--- src/rtl/branch_pkg.sv ---
// Shared types and constants for the branch control unit: PC mux select
// encoding and the fetch-stage op class that marks a branch or jump.
package branch_pkg;

  typedef enum logic [1:0] {
    PC_SRC_PLUS4_F  = 2'b00,
    PC_SRC_PRED_TGT = 2'b01,
    PC_SRC_PLUS4_E  = 2'b10,
    PC_SRC_TGT_E    = 2'b11
  } pc_src_t;

  localparam logic [1:0] OP_BRANCH_CLASS = 2'b11;

  // The rollback selects are the only encodings with the MSB set.
  function automatic logic isRollback(input pc_src_t src);
    return src[1];
  endfunction

endpackage

--- src/rtl/branch_perf_counter.sv ---
// Single saturating event counter with asynchronous active-low clear.
module branch_perf_counter #(
  parameter int CNT_W = 32
) (
  input  logic             clk_i,
  input  logic             rst_n_i,
  input  logic             en_i,
  output logic [CNT_W-1:0] cnt_o
);

  logic [CNT_W-1:0] cnt_q, cnt_d;

  // Hold at all-ones instead of wrapping back to zero.
  always_comb begin
    cnt_d = cnt_q;
    if (en_i && (cnt_q != '1)) begin
      cnt_d = cnt_q + 1'b1;
    end
  end

  always_ff @(posedge clk_i or negedge rst_n_i) begin
    if (!rst_n_i) begin
      cnt_q <= '0;
    end else begin
      cnt_q <= cnt_d;
    end
  end

  assign cnt_o = cnt_q;

endmodule

--- src/rtl/branch_control_unit.sv ---
// Next-PC source selection: fetch-stage prediction, overridden by an
// execute-stage rollback on misprediction, plus branch/mispredict counters.
module branch_control_unit
  import branch_pkg::*;
#(
  parameter int CNT_W = 32
) (
  input  logic             clk_i,
  input  logic             rst_n_i,
  input  logic [1:0]       op_f_i,
  input  logic             pc_src_pred_f_i,
  input  logic             pc_src_pred_e_i,
  input  logic [1:0]       branch_op_e_i,
  input  logic             target_match_e_i,
  input  logic             pc_src_res_e_i,
  output logic [1:0]       pc_src_o,
  output logic             mispredict_e_o,
  output logic [CNT_W-1:0] branch_cnt_o,
  output logic [CNT_W-1:0] mispredict_cnt_o
);

  pc_src_t predSrc;
  pc_src_t pcSrc;
  logic    resolveValid;
  logic    unusedBranchOpHi;

  assign resolveValid     = branch_op_e_i[0];
  assign unusedBranchOpHi = branch_op_e_i[1];

  always_comb begin
    predSrc = PC_SRC_PLUS4_F;
    if ((op_f_i == OP_BRANCH_CLASS) && pc_src_pred_f_i) begin
      predSrc = PC_SRC_PRED_TGT;
    end
  end

  // A taken-with-right-target or not-taken-as-predicted outcome keeps the
  // fetch-stage choice; anything else rolls back from the E stage.
  always_comb begin
    pcSrc = predSrc;
    if (resolveValid) begin
      if (pc_src_pred_e_i && !pc_src_res_e_i) begin
        pcSrc = PC_SRC_PLUS4_E;
      end else if (pc_src_res_e_i && (!pc_src_pred_e_i || !target_match_e_i)) begin
        pcSrc = PC_SRC_TGT_E;
      end
    end
  end

  assign pc_src_o       = pcSrc;
  assign mispredict_e_o = isRollback(pcSrc);

  branch_perf_counter #(.CNT_W(CNT_W)) u_branchCnt (
    .clk_i   (clk_i),
    .rst_n_i (rst_n_i),
    .en_i    (resolveValid),
    .cnt_o   (branch_cnt_o)
  );

  branch_perf_counter #(.CNT_W(CNT_W)) u_mispredictCnt (
    .clk_i   (clk_i),
    .rst_n_i (rst_n_i),
    .en_i    (mispredict_e_o),
    .cnt_o   (mispredict_cnt_o)
  );

endmodule

--- config.mk ---
export PLATFORM = asap7
export DESIGN_NAME = branch_control_unit
export DESIGN_NICKNAME = d
export VERILOG_FILES = /design/src/rtl/branch_pkg.sv /design/src/rtl/branch_perf_counter.sv /design/src/rtl/branch_control_unit.sv
export SDC_FILE = /design/constraint.sdc
export NUM_CORES = 1
export LEC_CHECK = 0
export ABC_CLOCK_PERIOD_IN_PS = 1490
export BUFFER_PORTS_ARGS = -buffer_cell BUFx2_ASAP7_75t_R
export CAP_MARGIN = 10
export CORE_MARGIN = 1
export CORE_UTILIZATION = 45
export CORNER = WC
export DETAILED_ROUTE_END_ITERATION = 8
export GPL_ROUTABILITY_DRIVEN = 0
export GPL_TIMING_DRIVEN = 0
export PLACE_DENSITY = 0.69
export SLEW_MARGIN = 30
export SYNTH_ARGS = -nofsm -noshare
export SYNTH_HDL_FRONTEND = slang
export SYNTH_SLANG_ARGS = --single-unit
export TNS_END_PERCENT = 20
--- constraint.sdc ---
# times in ps, capacitances in fF
create_clock -name clk_i -period 1490 [get_ports clk_i]
set_clock_uncertainty 10 [all_clocks]
set_input_delay 74.5 -clock clk_i [delete_from_list [all_inputs] [get_ports clk_i]]
set_output_delay 74.5 -clock clk_i [all_outputs]
set_load 10 [all_outputs]
Yosys cells after proc, flatten, opt, wreduce, memory -nomap -nowiden
Cells that the tools add are included.
Storage, ports and cells
  flip-flop bits (word level): 64
  latch bits: 0
  memory bits (writable): 0
  bits in read-only memories: 0
  input bits: 10
  output and inout bits: 67
  word-level logic and storage cells: 20
  memories kept: 0
Cells by class
  add/subtract/negate cells: 2
  $mul: 0
  divide/modulo/power cells: 0
  order comparisons: 0
  equal/unequal tests: 3
  shift operators: 0
  muxes and demuxes: 4
  bitwise gates (word level): 0
  reductions and logical operators: 9
Operators with widths (number)
  32-bit by 1-bit adder with 32-bit output (second input constant): 2
  32-bit != test (second input constant): 2
  2-bit two-way mux: 3
  1-bit logical AND: 5
  1-bit zero test: 3
  2-bit equality test (second input constant): 1
  1-bit logical OR: 1
  1-bit two-way mux: 1

Depth between registers and ports, before layout
Gate-level depths: netlist of run 1.
  depth in word-level cells: 7
  mapped depth: 7
  gate-level depth less buffers: 6

Hierarchy
From an unflattened synthesis of run 1, not the netlist that was laid out.
Second synthesis, totals
  cell total of the unflattened synthesis: 364
  area, all modules: 52.692 um2
Modules (own cells, without submodules)
  branch_perf_counter: instances 2, cells an instance 177, area an instance 25.865 um2, sequential area each 12.131 um2
  branch_control_unit: instances 1, cells an instance 10, area an instance 0.962 um2, sequential area each 0.000 um2

Least setup slack after synthesis of run 1
Ideal clock, no wire load.
  kind: register to register
  from: reg u_branchCnt.cnt_q[1], in the netlist u_branchCnt.cnt_o[1]
  to: reg u_branchCnt.cnt_q[28], in the netlist u_branchCnt.cnt_o[28]
  library setup time: 38.4 ps
  arrival time: 508.5 ps
  required time: 1441.6 ps
  path slack: 933.0 ps
  stages on the path, launching flop included: 7
  path buffers: 0
  period minus slack after synthesis: 557.0 ps
  cell sequence: DFFASRHQNx1 -> OR5x1 -> OR5x1 -> OR2x2 -> OR4x1 -> OR4x1 -> AOI22x1
Between the ends
  word-level cells in the longest chain between the ends: 2
  elaborated cells between the ends (all ways): 3
  those cells by class: 1 x add/sub; 1 x eq/ne; 1 x reduce/logical
Ends and longest elaborated chain
  start: declaration: line branch_perf_counter.sv:11  | logic [CNT_W-1:0] cnt_q, cnt_d;
  start signal: assignment: line branch_perf_counter.sv:25  | cnt_q <= cnt_d;
  branches (longest 2 deep; another with 32-bit by 1-bit adder with 32-bit output)
Several ways; the timed one is not identified.
A chain may end at the register's enable or synchronous reset.

Worst setup path after layout of run 1
  from: reg u_mispredictCnt.cnt_q[8], in the netlist u_mispredictCnt.cnt_o[8]
  to: reg u_mispredictCnt.cnt_q[28], in the netlist u_mispredictCnt.cnt_o[28]
Between the ends
  word-level cells in the longest chain between the ends: 2
  elaborated cells between the ends (all ways): 3
  those cells by class: 1 x add/sub; 1 x eq/ne; 1 x reduce/logical
Ends and longest elaborated chain (line)
  start: declaration: branch_perf_counter.sv:11
  start signal: assignment: branch_perf_counter.sv:25
  branches (longest 2 deep; another with 32-bit by 1-bit adder with 32-bit output)
Several ways; the timed one is not identified.

==> reports/qor.csv, run 1 <==
metric,value,unit
status,"finished, final reports clean",
GRT Overall Usage,0.07503,
"worst slack, placed",887.1,ps
Worst path slowest cell,DFFASRHQNx1,
Synth area leaders,"DFFASRHQNx1 50%, XNOR2x2 11%, OR4x1 7.1%",
CTS tree,done,
"slowest stage delay, CP",130,ps
Worst VDD drop,0.001040,V
period utilization,0.4106,
Ys Warns,1,
Slew HR,0.5750,
CP Buf/Inv Count,1,
CP Capture Type,flip-flop,
final core occ,0.5763,
final worst slack,878.2,ps
Placed Area,59.59,um2
Worst Path Arrival,661,ps
NumNets Final,481,
post-layout min period,611.8,ps
IO buf count,75,
Synth cell types,26,
Main synth FF type,DFFASRHQNx1,
Max-Cap Viols,0,
Yosys top cell by area,DFFASRHQNx1,
Worst Setup SP,u_mispredictCnt.cnt_o[8]$_DFFE_PN0P_,
"delay-heaviest family, CP",simple AND/OR/NAND/NOR gates,
Commonest cells post-synth,"71 x INVx1, 64 x DFFASRHQNx1, 34 x OR4x1",
Fmax,1.635,GHz
post-synthesis cell count,318,
sequential-to-total area share from yosys stat,0.4998,
register bit count reported by yosys,64,
DR WL/cell,1.655,um
worst setup path endpoint,u_mispredictCnt.cnt_o[28]$_DFFE_PN0P_,
TritonCTS buffer count,9,
worst hold path type,in2async,
final setup TNS,0,ps
Placed Cells,534,
vias in the first global route,3253,
RSZ-0062 raised after global routing,no,
origin of the critical flop-to-flop path,u_mispredictCnt.cnt_o[8]$_DFFE_PN0P_,
Crit path depth,7,
synthesized area per cell,0.1526,um2
Via density,6.205,
clock root buffer,BUFx2,
final instance area,60.99,um2
P per Cell Area,1820,nW/um2
hpwl dp,708.6,um
R2R Path End,u_mispredictCnt.cnt_o[28]$_DFFE_PN0P_,
CP startpoint kind,flip-flop,
drt first-iter violations,84,
total chip power,111.0,uW
core area,105.8,um2
fin cells,550,
share of post-route cells with drive strength above 1,0.3228,
cell mode on critical path,OR4x1,
Leakage,609.6,nW
Worst-path clk slew,47,ps
Synth async-reset ratio,1.000,
total gr overflow,0,
crit path kind,reg2reg,
Crit path required time,1539,ps
DRT Wirelength,910,um
"Cell Chain, Critical Path","OR4x1, OR4x1, OR3x1, OAI21x1, BUFx6f, NOR2x1, XNOR2x1",
Fin. Hold Viols,0,
Skew-Pair Late Insertion Delay,93,ps
P&R area growth vs syn,25.65,%
routed wl M3,433,um
Clock Sinks,64,
starting density of the core,0.4587,
"count leader, synth",INVx1,
largest net degree at the start of global routing,24,
synthesized area,48.54,um2
post_cts resized,0,
via count,3413,
M2 WL,325,um
"Max FO, Critical Path",10,
die area,153.4,um2
fill count,610,
Final setup viols,0,
worst slew pin tran,136.0,ps
Boundary Pins,77,
global-route wire length before repair,1.487,mm
Die Y,12.39,um
Routed Antenna Nets,0,
clock buffer depth,2,
die width,12.39,um
Antenna Cells,0,
Pins Over Slew Limit,0,
reg2reg path depth,7,
row count,38,
DR DRC count,0,
Yosys top cell area share,0.4998,
first-pass iteration count of the detailed router,3,
M4 wire length,115,um
r2r setup slk,878,ps
hold_ws,15.23,ps
H-Tree Depth,3,
## layer usage
metal / vias up / part of all wire / GRT usage
M3: 210 / 0.48 / 0.1427
M6: 0 / 0 / 0
M5: 0 / 0.040 / 0.03130
M4: 48 / 0.13 / 0.03158
M1: 1286 / - / -
M2: 1869 / 0.36 / 0.1669
M7: - / 0 / 0
## layout make-up
cell class | count | area [um2] | share of cell area
well taps | 76 | 2.216 | 0.03634
repair buffers | 79 | 6.226 | 0.1021
inverters | 71 | 3.106 | 0.05092
plain buffers | 4 | 0.3791 | 0.006216
multi-input cells | 178 | 20.75 | 0.3402
tie cells | 64 | 2.799 | 0.04590
flip-flops and latches | 64 | 24.26 | 0.3978
clock buffers | 14 | 1.254 | 0.02056
## kinds of logic after synthesis
kind of cell | count (synthesis) | synth area share
buf+inv | 75 | 0.07179
flops | 64 | 0.4998
compound gates | 36 | 0.08501
other cells | 1 | 0.0009012
xor+xnor | 38 | 0.1274
simple gates | 104 | 0.2151
## where the power goes
part / internal [mW] / total (mW) / switching (mW)
combinational: 0.0137 / 0.0432 / 0.0291
clock: 0.0102 / 0.0231 / 0.0129
sequential: 0.0382 / 0.0447 / 0.00636
total: 0.0620 / 0.111 / 0.0483
## worst min-delay path, delay by kind of cell
family,cells,cell delay (ps)
buf+inv,3,87
## worst min path at each step
stage                                           from                                    end  depth (start not counted)
3_3_place_gp   u_mispredictCnt.cnt_o[31]$_DFFE_PN0P_  u_mispredictCnt.cnt_o[31]$_DFFE_PN0P_                          1
4_1_cts                                      rst_n_i  u_mispredictCnt.cnt_o[25]$_DFFE_PN0P_                          3
6_report                                     rst_n_i  u_mispredictCnt.cnt_o[25]$_DFFE_PN0P_                          3
2_1_floorplan                                rst_n_i       u_branchCnt.cnt_o[0]$_DFFE_PN0P_                          0
3_5_place_dp   u_mispredictCnt.cnt_o[31]$_DFFE_PN0P_  u_mispredictCnt.cnt_o[31]$_DFFE_PN0P_                          1
5_1_grt                                      rst_n_i  u_mispredictCnt.cnt_o[29]$_DFFE_PN0P_                          3
## layout by cell type, fill, tap and decap left out, types with 2 or more instances in the layout
cell / instances
AND2x2: 7
BUFx2: 90
NOR3x1: 3
AO21x1: 3
OA21x2: 9
OR3x1: 23
AND3x1: 2
OR4x1: 34
TIEHIx1: 64
AOI22x1: 4
DFFASRHQNx1: 64
INVx1: 71
OR5x1: 12
OAI21x1: 14
OR2x2: 5
XNOR2x2: 32
XNOR2x1: 6
NOR2x1: 14
AOI21x1: 5
## state kept, by name, indices dropped and copies added, names as in the netlist
name,flops
u_mispredictCnt.cnt_o,32
u_branchCnt.cnt_o,32
## what timing repair did
item	CTS	global route
hold buffers	2	0
endpoints found under the setup margin	0	0
setup buffers	0	0
endpoints found under the hold margin	19	0
No activity file was read; power rests on OpenSTA's default activity.
==> inputs of run 2 (changes only) <==
--- a/config.mk
+++ b/config.mk
@@ -5,7 +5,7 @@
 export SDC_FILE = /design/constraint.sdc
 export NUM_CORES = 1
 export LEC_CHECK = 0
-export ABC_CLOCK_PERIOD_IN_PS = 1490
+export ABC_CLOCK_PERIOD_IN_PS = 500
 export BUFFER_PORTS_ARGS = -buffer_cell BUFx2_ASAP7_75t_R
 export CAP_MARGIN = 10
 export CORE_MARGIN = 1
@@ -14,7 +14,7 @@
 export DETAILED_ROUTE_END_ITERATION = 8
 export GPL_ROUTABILITY_DRIVEN = 0
 export GPL_TIMING_DRIVEN = 0
-export PLACE_DENSITY = 0.69
+export PLACE_DENSITY = 0.71
 export SLEW_MARGIN = 30
 export SYNTH_ARGS = -nofsm -noshare
 export SYNTH_HDL_FRONTEND = slang
==> constraint.sdc (replaced) <==
# times in ps, capacitances in fF
create_clock -name clk_i -period 500 [get_ports clk_i]
set_clock_uncertainty 10 [all_clocks]
set_input_delay 25 -clock clk_i [delete_from_list [all_inputs] [get_ports clk_i]]
set_output_delay 25 -clock clk_i [all_outputs]
set_load 10 [all_outputs]
==> run 2 against run 1 <==
  * Critical path type unchanged
  * Sequential cell count unchanged
  * Core utilization up 5.8 points
  * The run now ends with negative setup slack unresolved
  * Register-to-register slack worse by 900 ps
  * Power rose to 3.2 times the previous value
  * Critical endpoint is now u_mispredictCnt.cnt_o[7]$_DFFE_PN0P_
  * Sequential power rose to 2.8 times the previous value
  * Fmax up 18%
==> reports/qor.csv, run 2 (same netlist as run 1, synthesis figures left out) <==
metric,value,unit
Pins Over Slew Limit,0,
"Cell Chain, Critical Path","OR4x1, OR5x1, OR4x1, OAI21x1, OR5x1, XNOR2x2",
cell-internal power,202.6,uW
"most common cell after layout, fill and taps aside",BUFx2,
Final setup viols,34,
status,finished with violations,
CP Capture Type,flip-flop,
Clock power frac,0.235,
DRT Wirelength,986,um
drt first-iter violations,63,
DR WL/cell,1.583,um
"slowest stage delay, CP",102,ps
Worst Path Arrival,577,ps
GRT Overall Usage,0.08372,
"commonest non-fill, non-tap cells in the layout","141 x BUFx2, 71 x INVx1, 64 x DFFASRHQNx1, 64 x TIEHIx1, 33 x OR4x1",
combinational group share of total power,0.404,
hold depth,5,
failing checks,negative setup slack,
vias in the first global route,3687,
Crit path depth,6,
Max-Cap Viols,0,
Antenna Cells,0,
P&R area growth vs syn,38.24,%
worst slew pin tran,132.7,ps
clock root buffer,BUFx2,
Die Y,12.39,um
hpwl dp,695.4,um
Slew HR,0.5853,
crit path kind,reg2reg,
Worst VDD drop,0.003983,V
largest net degree at the start of global routing,24,
NumNets Final,552,
Switching Fraction,0.4240,
Clock Sinks,64,
share of post-route cells with drive strength above 1,0.4168,
row count,38,
multi-input logic area,21.00,um2
fill count,588,
worst hold path type,in2reg,
Boundary Pins,77,
total gr overflow,0,
core area,105.8,um2
via count,3753,
"Max FO, Critical Path",5,
Routed Antenna Nets,0,
CP startpoint kind,flip-flop,
P_sw,149.6,uW
final core occ,0.6341,
register area,24.26,um2
period utilization,1.035,
post-layout min period,517.6,ps
final worst slack,-17.61,ps
DR DRC count,0,
sequential power share,0.361,
starting density of the core,0.4587,
CTS tree,done,
Leakage,740.2,nW
CP Buf/Inv Count,0,
P per Cell Area,5261,nW/um2
Fin. Hold Viols,0,
"delay-heaviest family, CP",simple AND/OR/NAND/NOR gates,
die width,12.39,um
IO buf count,75,
H-Tree Depth,3,
Skew-Pair Late Insertion Delay,96,ps
Fmax,1.932,GHz
global-route wire length before repair,1.666,mm
first-pass iteration count of the detailed router,2,
Crit path required time,560,ps
TritonCTS buffer count,9,
Worst path slowest cell,DFFASRHQNx1,
final setup TNS,-283.6,ps
Via density,6.024,
clock buffer depth,2,
reg2reg path depth,6,
RSZ-0062 raised after global routing,yes,
Worst-path clk slew,51,ps
die area,153.4,um2
[run 2: power groups by stage]
stage	Sequential, mW	Clock [mW]	Combinational, mW
after floorplan	0.133	0	0.104
after global placement	0.135	0	0.126
after detailed placement	0.136	0	0.128
after CTS	0.127	0.0836	0.143
after global routing	0.129	0.0881	0.148
final	0.127	0.0829	0.143
[run 2: stage by stage]
step | hold WS (ps) | setup WS, ps | power [mW] | cells | cell area, um2
finish | 11.19 | -17.61 | 0.3530 | 623 | 67.10
CTS | 4.865 | -19.16 | 0.3542 | 619 | 66.56
global route | 8.428 | -36.51 | 0.3653 | 623 | 67.10
floorplan | -13.25 | -50.85 | 0.2362 | 381 | 51.41
detailed placement | 35.39 | -102.9 | 0.2642 | 534 | 59.71
global placement | 75.70 | -99.61 | 0.2618 | 532 | 59.09
[run 2: metal layers]
| layer | routed length (um) | global-route usage | vias up | part of all wire |
|---|---|---|---|---|
| M7 | 0 | 0 | - | 0 |
| M6 | 0 | 0 | 0 | 0 |
| M5 | 37 | 0.02667 | 0 | 0.038 |
| M4 | 108 | 0.04158 | 42 | 0.11 |
| M3 | 494 | 0.1718 | 208 | 0.50 |
| M2 | 346 | 0.1724 | 2070 | 0.35 |
| M1 | - | - | 1433 | - |
[run 2: final cells by class]
| class | count | area share |
|---|---|---|
| Buffer | 3 | 0.005432 |
| Multi-Input combinational cell | 179 | 0.3129 |
| Sequential cell | 64 | 0.3616 |
| Clock buffer | 15 | 0.02325 |
| Clock inverter | 1 | 0.001086 |
| Tie cell | 64 | 0.04172 |
| Timing Repair Buffer | 150 | 0.1747 |
| Tap cell | 76 | 0.03303 |
| Inverter | 71 | 0.04628 |
[run 2: repair_timing]
action	4_1_cts	5_1_grt
setup buffers	63	3
gates resized for setup	5	10
setup endpoints to repair	60	50
pin swaps	47	18
hold buffers	5	1
cloned	2	0
hold endpoints to repair	44	11
[run 2: tightest hold or removal path: stages]
cell and delay [ps]:
BUFx2 27, OAI21x1 16, OR2x2 36, OR4x1 29, AOI21x1 14
[run 2: final timing paths]
kind	start	endpoint	slack (ps)
max	u_mispredictCnt.cnt_o[0]$_DFFE_PN0P_	u_mispredictCnt.cnt_o[7]$_DFFE_PN0P_	-18
max in group asynchronous	rst_n_i	u_branchCnt.cnt_o[11]$_DFFE_PN0P_	375
min	pc_src_pred_e_i	u_mispredictCnt.cnt_o[24]$_DFFE_PN0P_	11
min reg2reg	u_mispredictCnt.cnt_o[31]$_DFFE_PN0P_	u_mispredictCnt.cnt_o[31]$_DFFE_PN0P_	76
max reg2reg	u_mispredictCnt.cnt_o[0]$_DFFE_PN0P_	u_mispredictCnt.cnt_o[7]$_DFFE_PN0P_	-18
min in group asynchronous	rst_n_i	u_mispredictCnt.cnt_o[22]$_DFFE_PN0P_	30
==> inputs of run 3 (changes only) <==
--- a/config.mk
+++ b/config.mk
@@ -8,7 +8,7 @@
 export ABC_CLOCK_PERIOD_IN_PS = 500
 export BUFFER_PORTS_ARGS = -buffer_cell BUFx2_ASAP7_75t_R
 export CAP_MARGIN = 10
-export CORE_MARGIN = 1
+export CORE_ASPECT_RATIO = 0.8
 export CORE_UTILIZATION = 45
 export CORNER = WC
 export DETAILED_ROUTE_END_ITERATION = 8
==> run 3 against run 2 <==
  * The run still ends with negative setup slack unresolved
  * Via count about the same
  * Clock-buffer cell count down 4
  * Sequential cell count unchanged
  * Sequential share of layout area up 0.29 points
  * Critical path type unchanged
  * Largest cell class unchanged
  * Highest routed layer unchanged
==> reports/qor.csv, run 3 (same netlist as run 1, synthesis figures left out) <==
metric,value,unit
vias in the first global route,3562,
share of post-route cells with drive strength above 1,0.4151,
hpwl dp,714.1,um
CP startpoint kind,flip-flop,
failing checks,negative setup slack,
Pins Over Slew Limit,0,
Boundary Pins,77,
hold depth,4,
Antenna Cells,0,
Die Y,11.29,um
RSZ-0062 raised after global routing,yes,
origin of the critical flop-to-flop path,u_mispredictCnt.cnt_o[3]$_DFFE_PN0P_,
DRT Wirelength,1.015,mm
CP Capture Type,flip-flop,
die width,13.61,um
Final setup viols,38,
starting density of the core,0.4575,
"commonest non-fill, non-tap cells in the layout","133 x BUFx2, 71 x INVx1, 64 x DFFASRHQNx1, 64 x TIEHIx1",
fin cells,610,
WHS Endpoint,u_branchCnt.cnt_o[7]$_DFFE_PN0P_,
Slew HR,0.6718,
Clock Sinks,64,
total gr overflow,0,
post-layout min period,516.6,ps
R2R Path End,u_mispredictCnt.cnt_o[23]$_DFFE_PN0P_,
clock root buffer,BUFx4,
"slowest stage delay, CP",98,ps
Fmax,1.936,GHz
row count,34,
final core occ,0.6275,
final worst slack,-16.60,ps
HP Start,branch_op_e_i[0],
DR DRC count,0,
GRT Overall Usage,0.08407,
status,finished with violations,
Leakage,731.3,nW
Placed Cells,526,
Max-Cap Viols,0,
P&R area growth vs syn,37.16,%
clock buffer depth,2,
worst slew pin tran,105.0,ps
H-Tree Depth,3,
"most common cell after layout, fill and taps aside",BUFx2,
crit path kind,reg2reg,
first-pass iteration count of the detailed router,3,
reg2reg path depth,7,
global-route wire length before repair,1.628,mm
IO buf count,75,
NumNets Final,547,
Crit path required time,552,ps
drt first-iter violations,33,
CTS tree,done,
Via density,6.149,
"Max FO, Critical Path",6,
Worst-path clk slew,34,ps
die area,153.7,um2
P per Cell Area,5442,nW/um2
Routed Antenna Nets,0,
Fin. Hold Viols,0,
"Cell Chain, Critical Path","OR4x1, OR5x1, NOR2x1, OAI21x1, BUFx2, OR4x1, XNOR2x2",
cell mode on critical path,OR4x1,
Skew-Pair Late Insertion Delay,90,ps
via count,3751,
Worst Path Arrival,569,ps
worst hold path type,in2reg,
Worst VDD drop,0.001897,V
Worst path slowest cell,DFFASRHQNx1,
DR WL/cell,1.664,um
TritonCTS buffer count,9,
core area,106.1,um2
period utilization,1.033,
largest net degree at the start of global routing,29,
r2r setup slk,-17,ps
[run 3: how the worst max path moves through the flow]
| stage | startpoint | end | slack (ps) | cells after the start |
|---|---|---|---|---|
| floorplan | u_branchCnt.cnt_o[0]$_DFFE_PN0P_ | u_branchCnt.cnt_o[28]$_DFFE_PN0P_ | -51 | 6 |
| global placement | u_mispredictCnt.cnt_o[8]$_DFFE_PN0P_ | u_mispredictCnt.cnt_o[28]$_DFFE_PN0P_ | -103 | 7 |
| detailed placement | u_mispredictCnt.cnt_o[9]$_DFFE_PN0P_ | u_mispredictCnt.cnt_o[19]$_DFFE_PN0P_ | -102 | 7 |
| CTS | u_branchCnt.cnt_o[2]$_DFFE_PN0P_ | u_branchCnt.cnt_o[28]$_DFFE_PN0P_ | -13 | 6 |
| global route | u_branchCnt.cnt_o[0]$_DFFE_PN0P_ | u_branchCnt.cnt_o[28]$_DFFE_PN0P_ | -30 | 6 |
| finish | u_mispredictCnt.cnt_o[3]$_DFFE_PN0P_ | u_mispredictCnt.cnt_o[23]$_DFFE_PN0P_ | -17 | 7 |
[run 3: timing repair]
action	CTS	global route
cloned	2	0
resized for setup	6	6
setup buffers	57	6
hold buffers	4	0
endpoints found under the setup margin	60	49
pin swaps	38	23
hold endpoints to repair	64	0
[run 3: routing by layer]
metal | share of wire | track usage | routed length [um] | up-vias
M1 | - | - | - | 1424
M3 | 0.48 | 0.1648 | 486 | 210
M6 | 0 | 0 | 0 | 0
M5 | 0.045 | 0.03069 | 46 | 0
M2 | 0.38 | 0.1887 | 383 | 2059
M7 | 0 | 0 | 0 | -
M4 | 0.097 | 0.03018 | 98 | 58
[run 3: report_power, final]
part | switching, mW | leakage [nW] | internal [mW]
sequential | 0.0128 | 156 | 0.114
clock | 0.0460 | 30.8 | 0.0427
combinational | 0.0960 | 544 | 0.0500
[run 3: per-stage QoR]
stage               TNS, ps  worst slack [ps]  total power, mW  hold slack [ps]  cell area, um2
floorplan             -1606            -50.85           0.2362           -13.25           51.41
global placement      -3662            -102.5           0.2615            75.53           58.86
detailed placement    -3770            -101.8           0.2639            30.31           59.47
CTS                  -186.6            -13.26           0.3620            4.129           66.00
global route         -794.9            -29.86           0.3736            8.585           66.57
finish               -234.3            -16.60           0.3623            11.27           66.57
[run 3: area by class of cell]
type	count	area, um2
clock inverters	5	0.4520
multi-input cells	179	21.04
clock buffers	11	1.327
plain buffers	3	0.3645
repair buffers	145	11.24
well taps	68	1.983
inverters	71	3.106
tie cells	64	2.799
fillers	612	39.51
flip-flops and latches	64	24.26
[run 3: critical path: cells and delay by family (launching register included)]
kind / cells / cell delay, ps
and+or+nand+nor: 4 / 251
DFF: 1 / 98
buffers and inverters: 1 / 45
xor gates and xnor gates: 1 / 45
AOI/OAI and AO/OA: 1 / 38
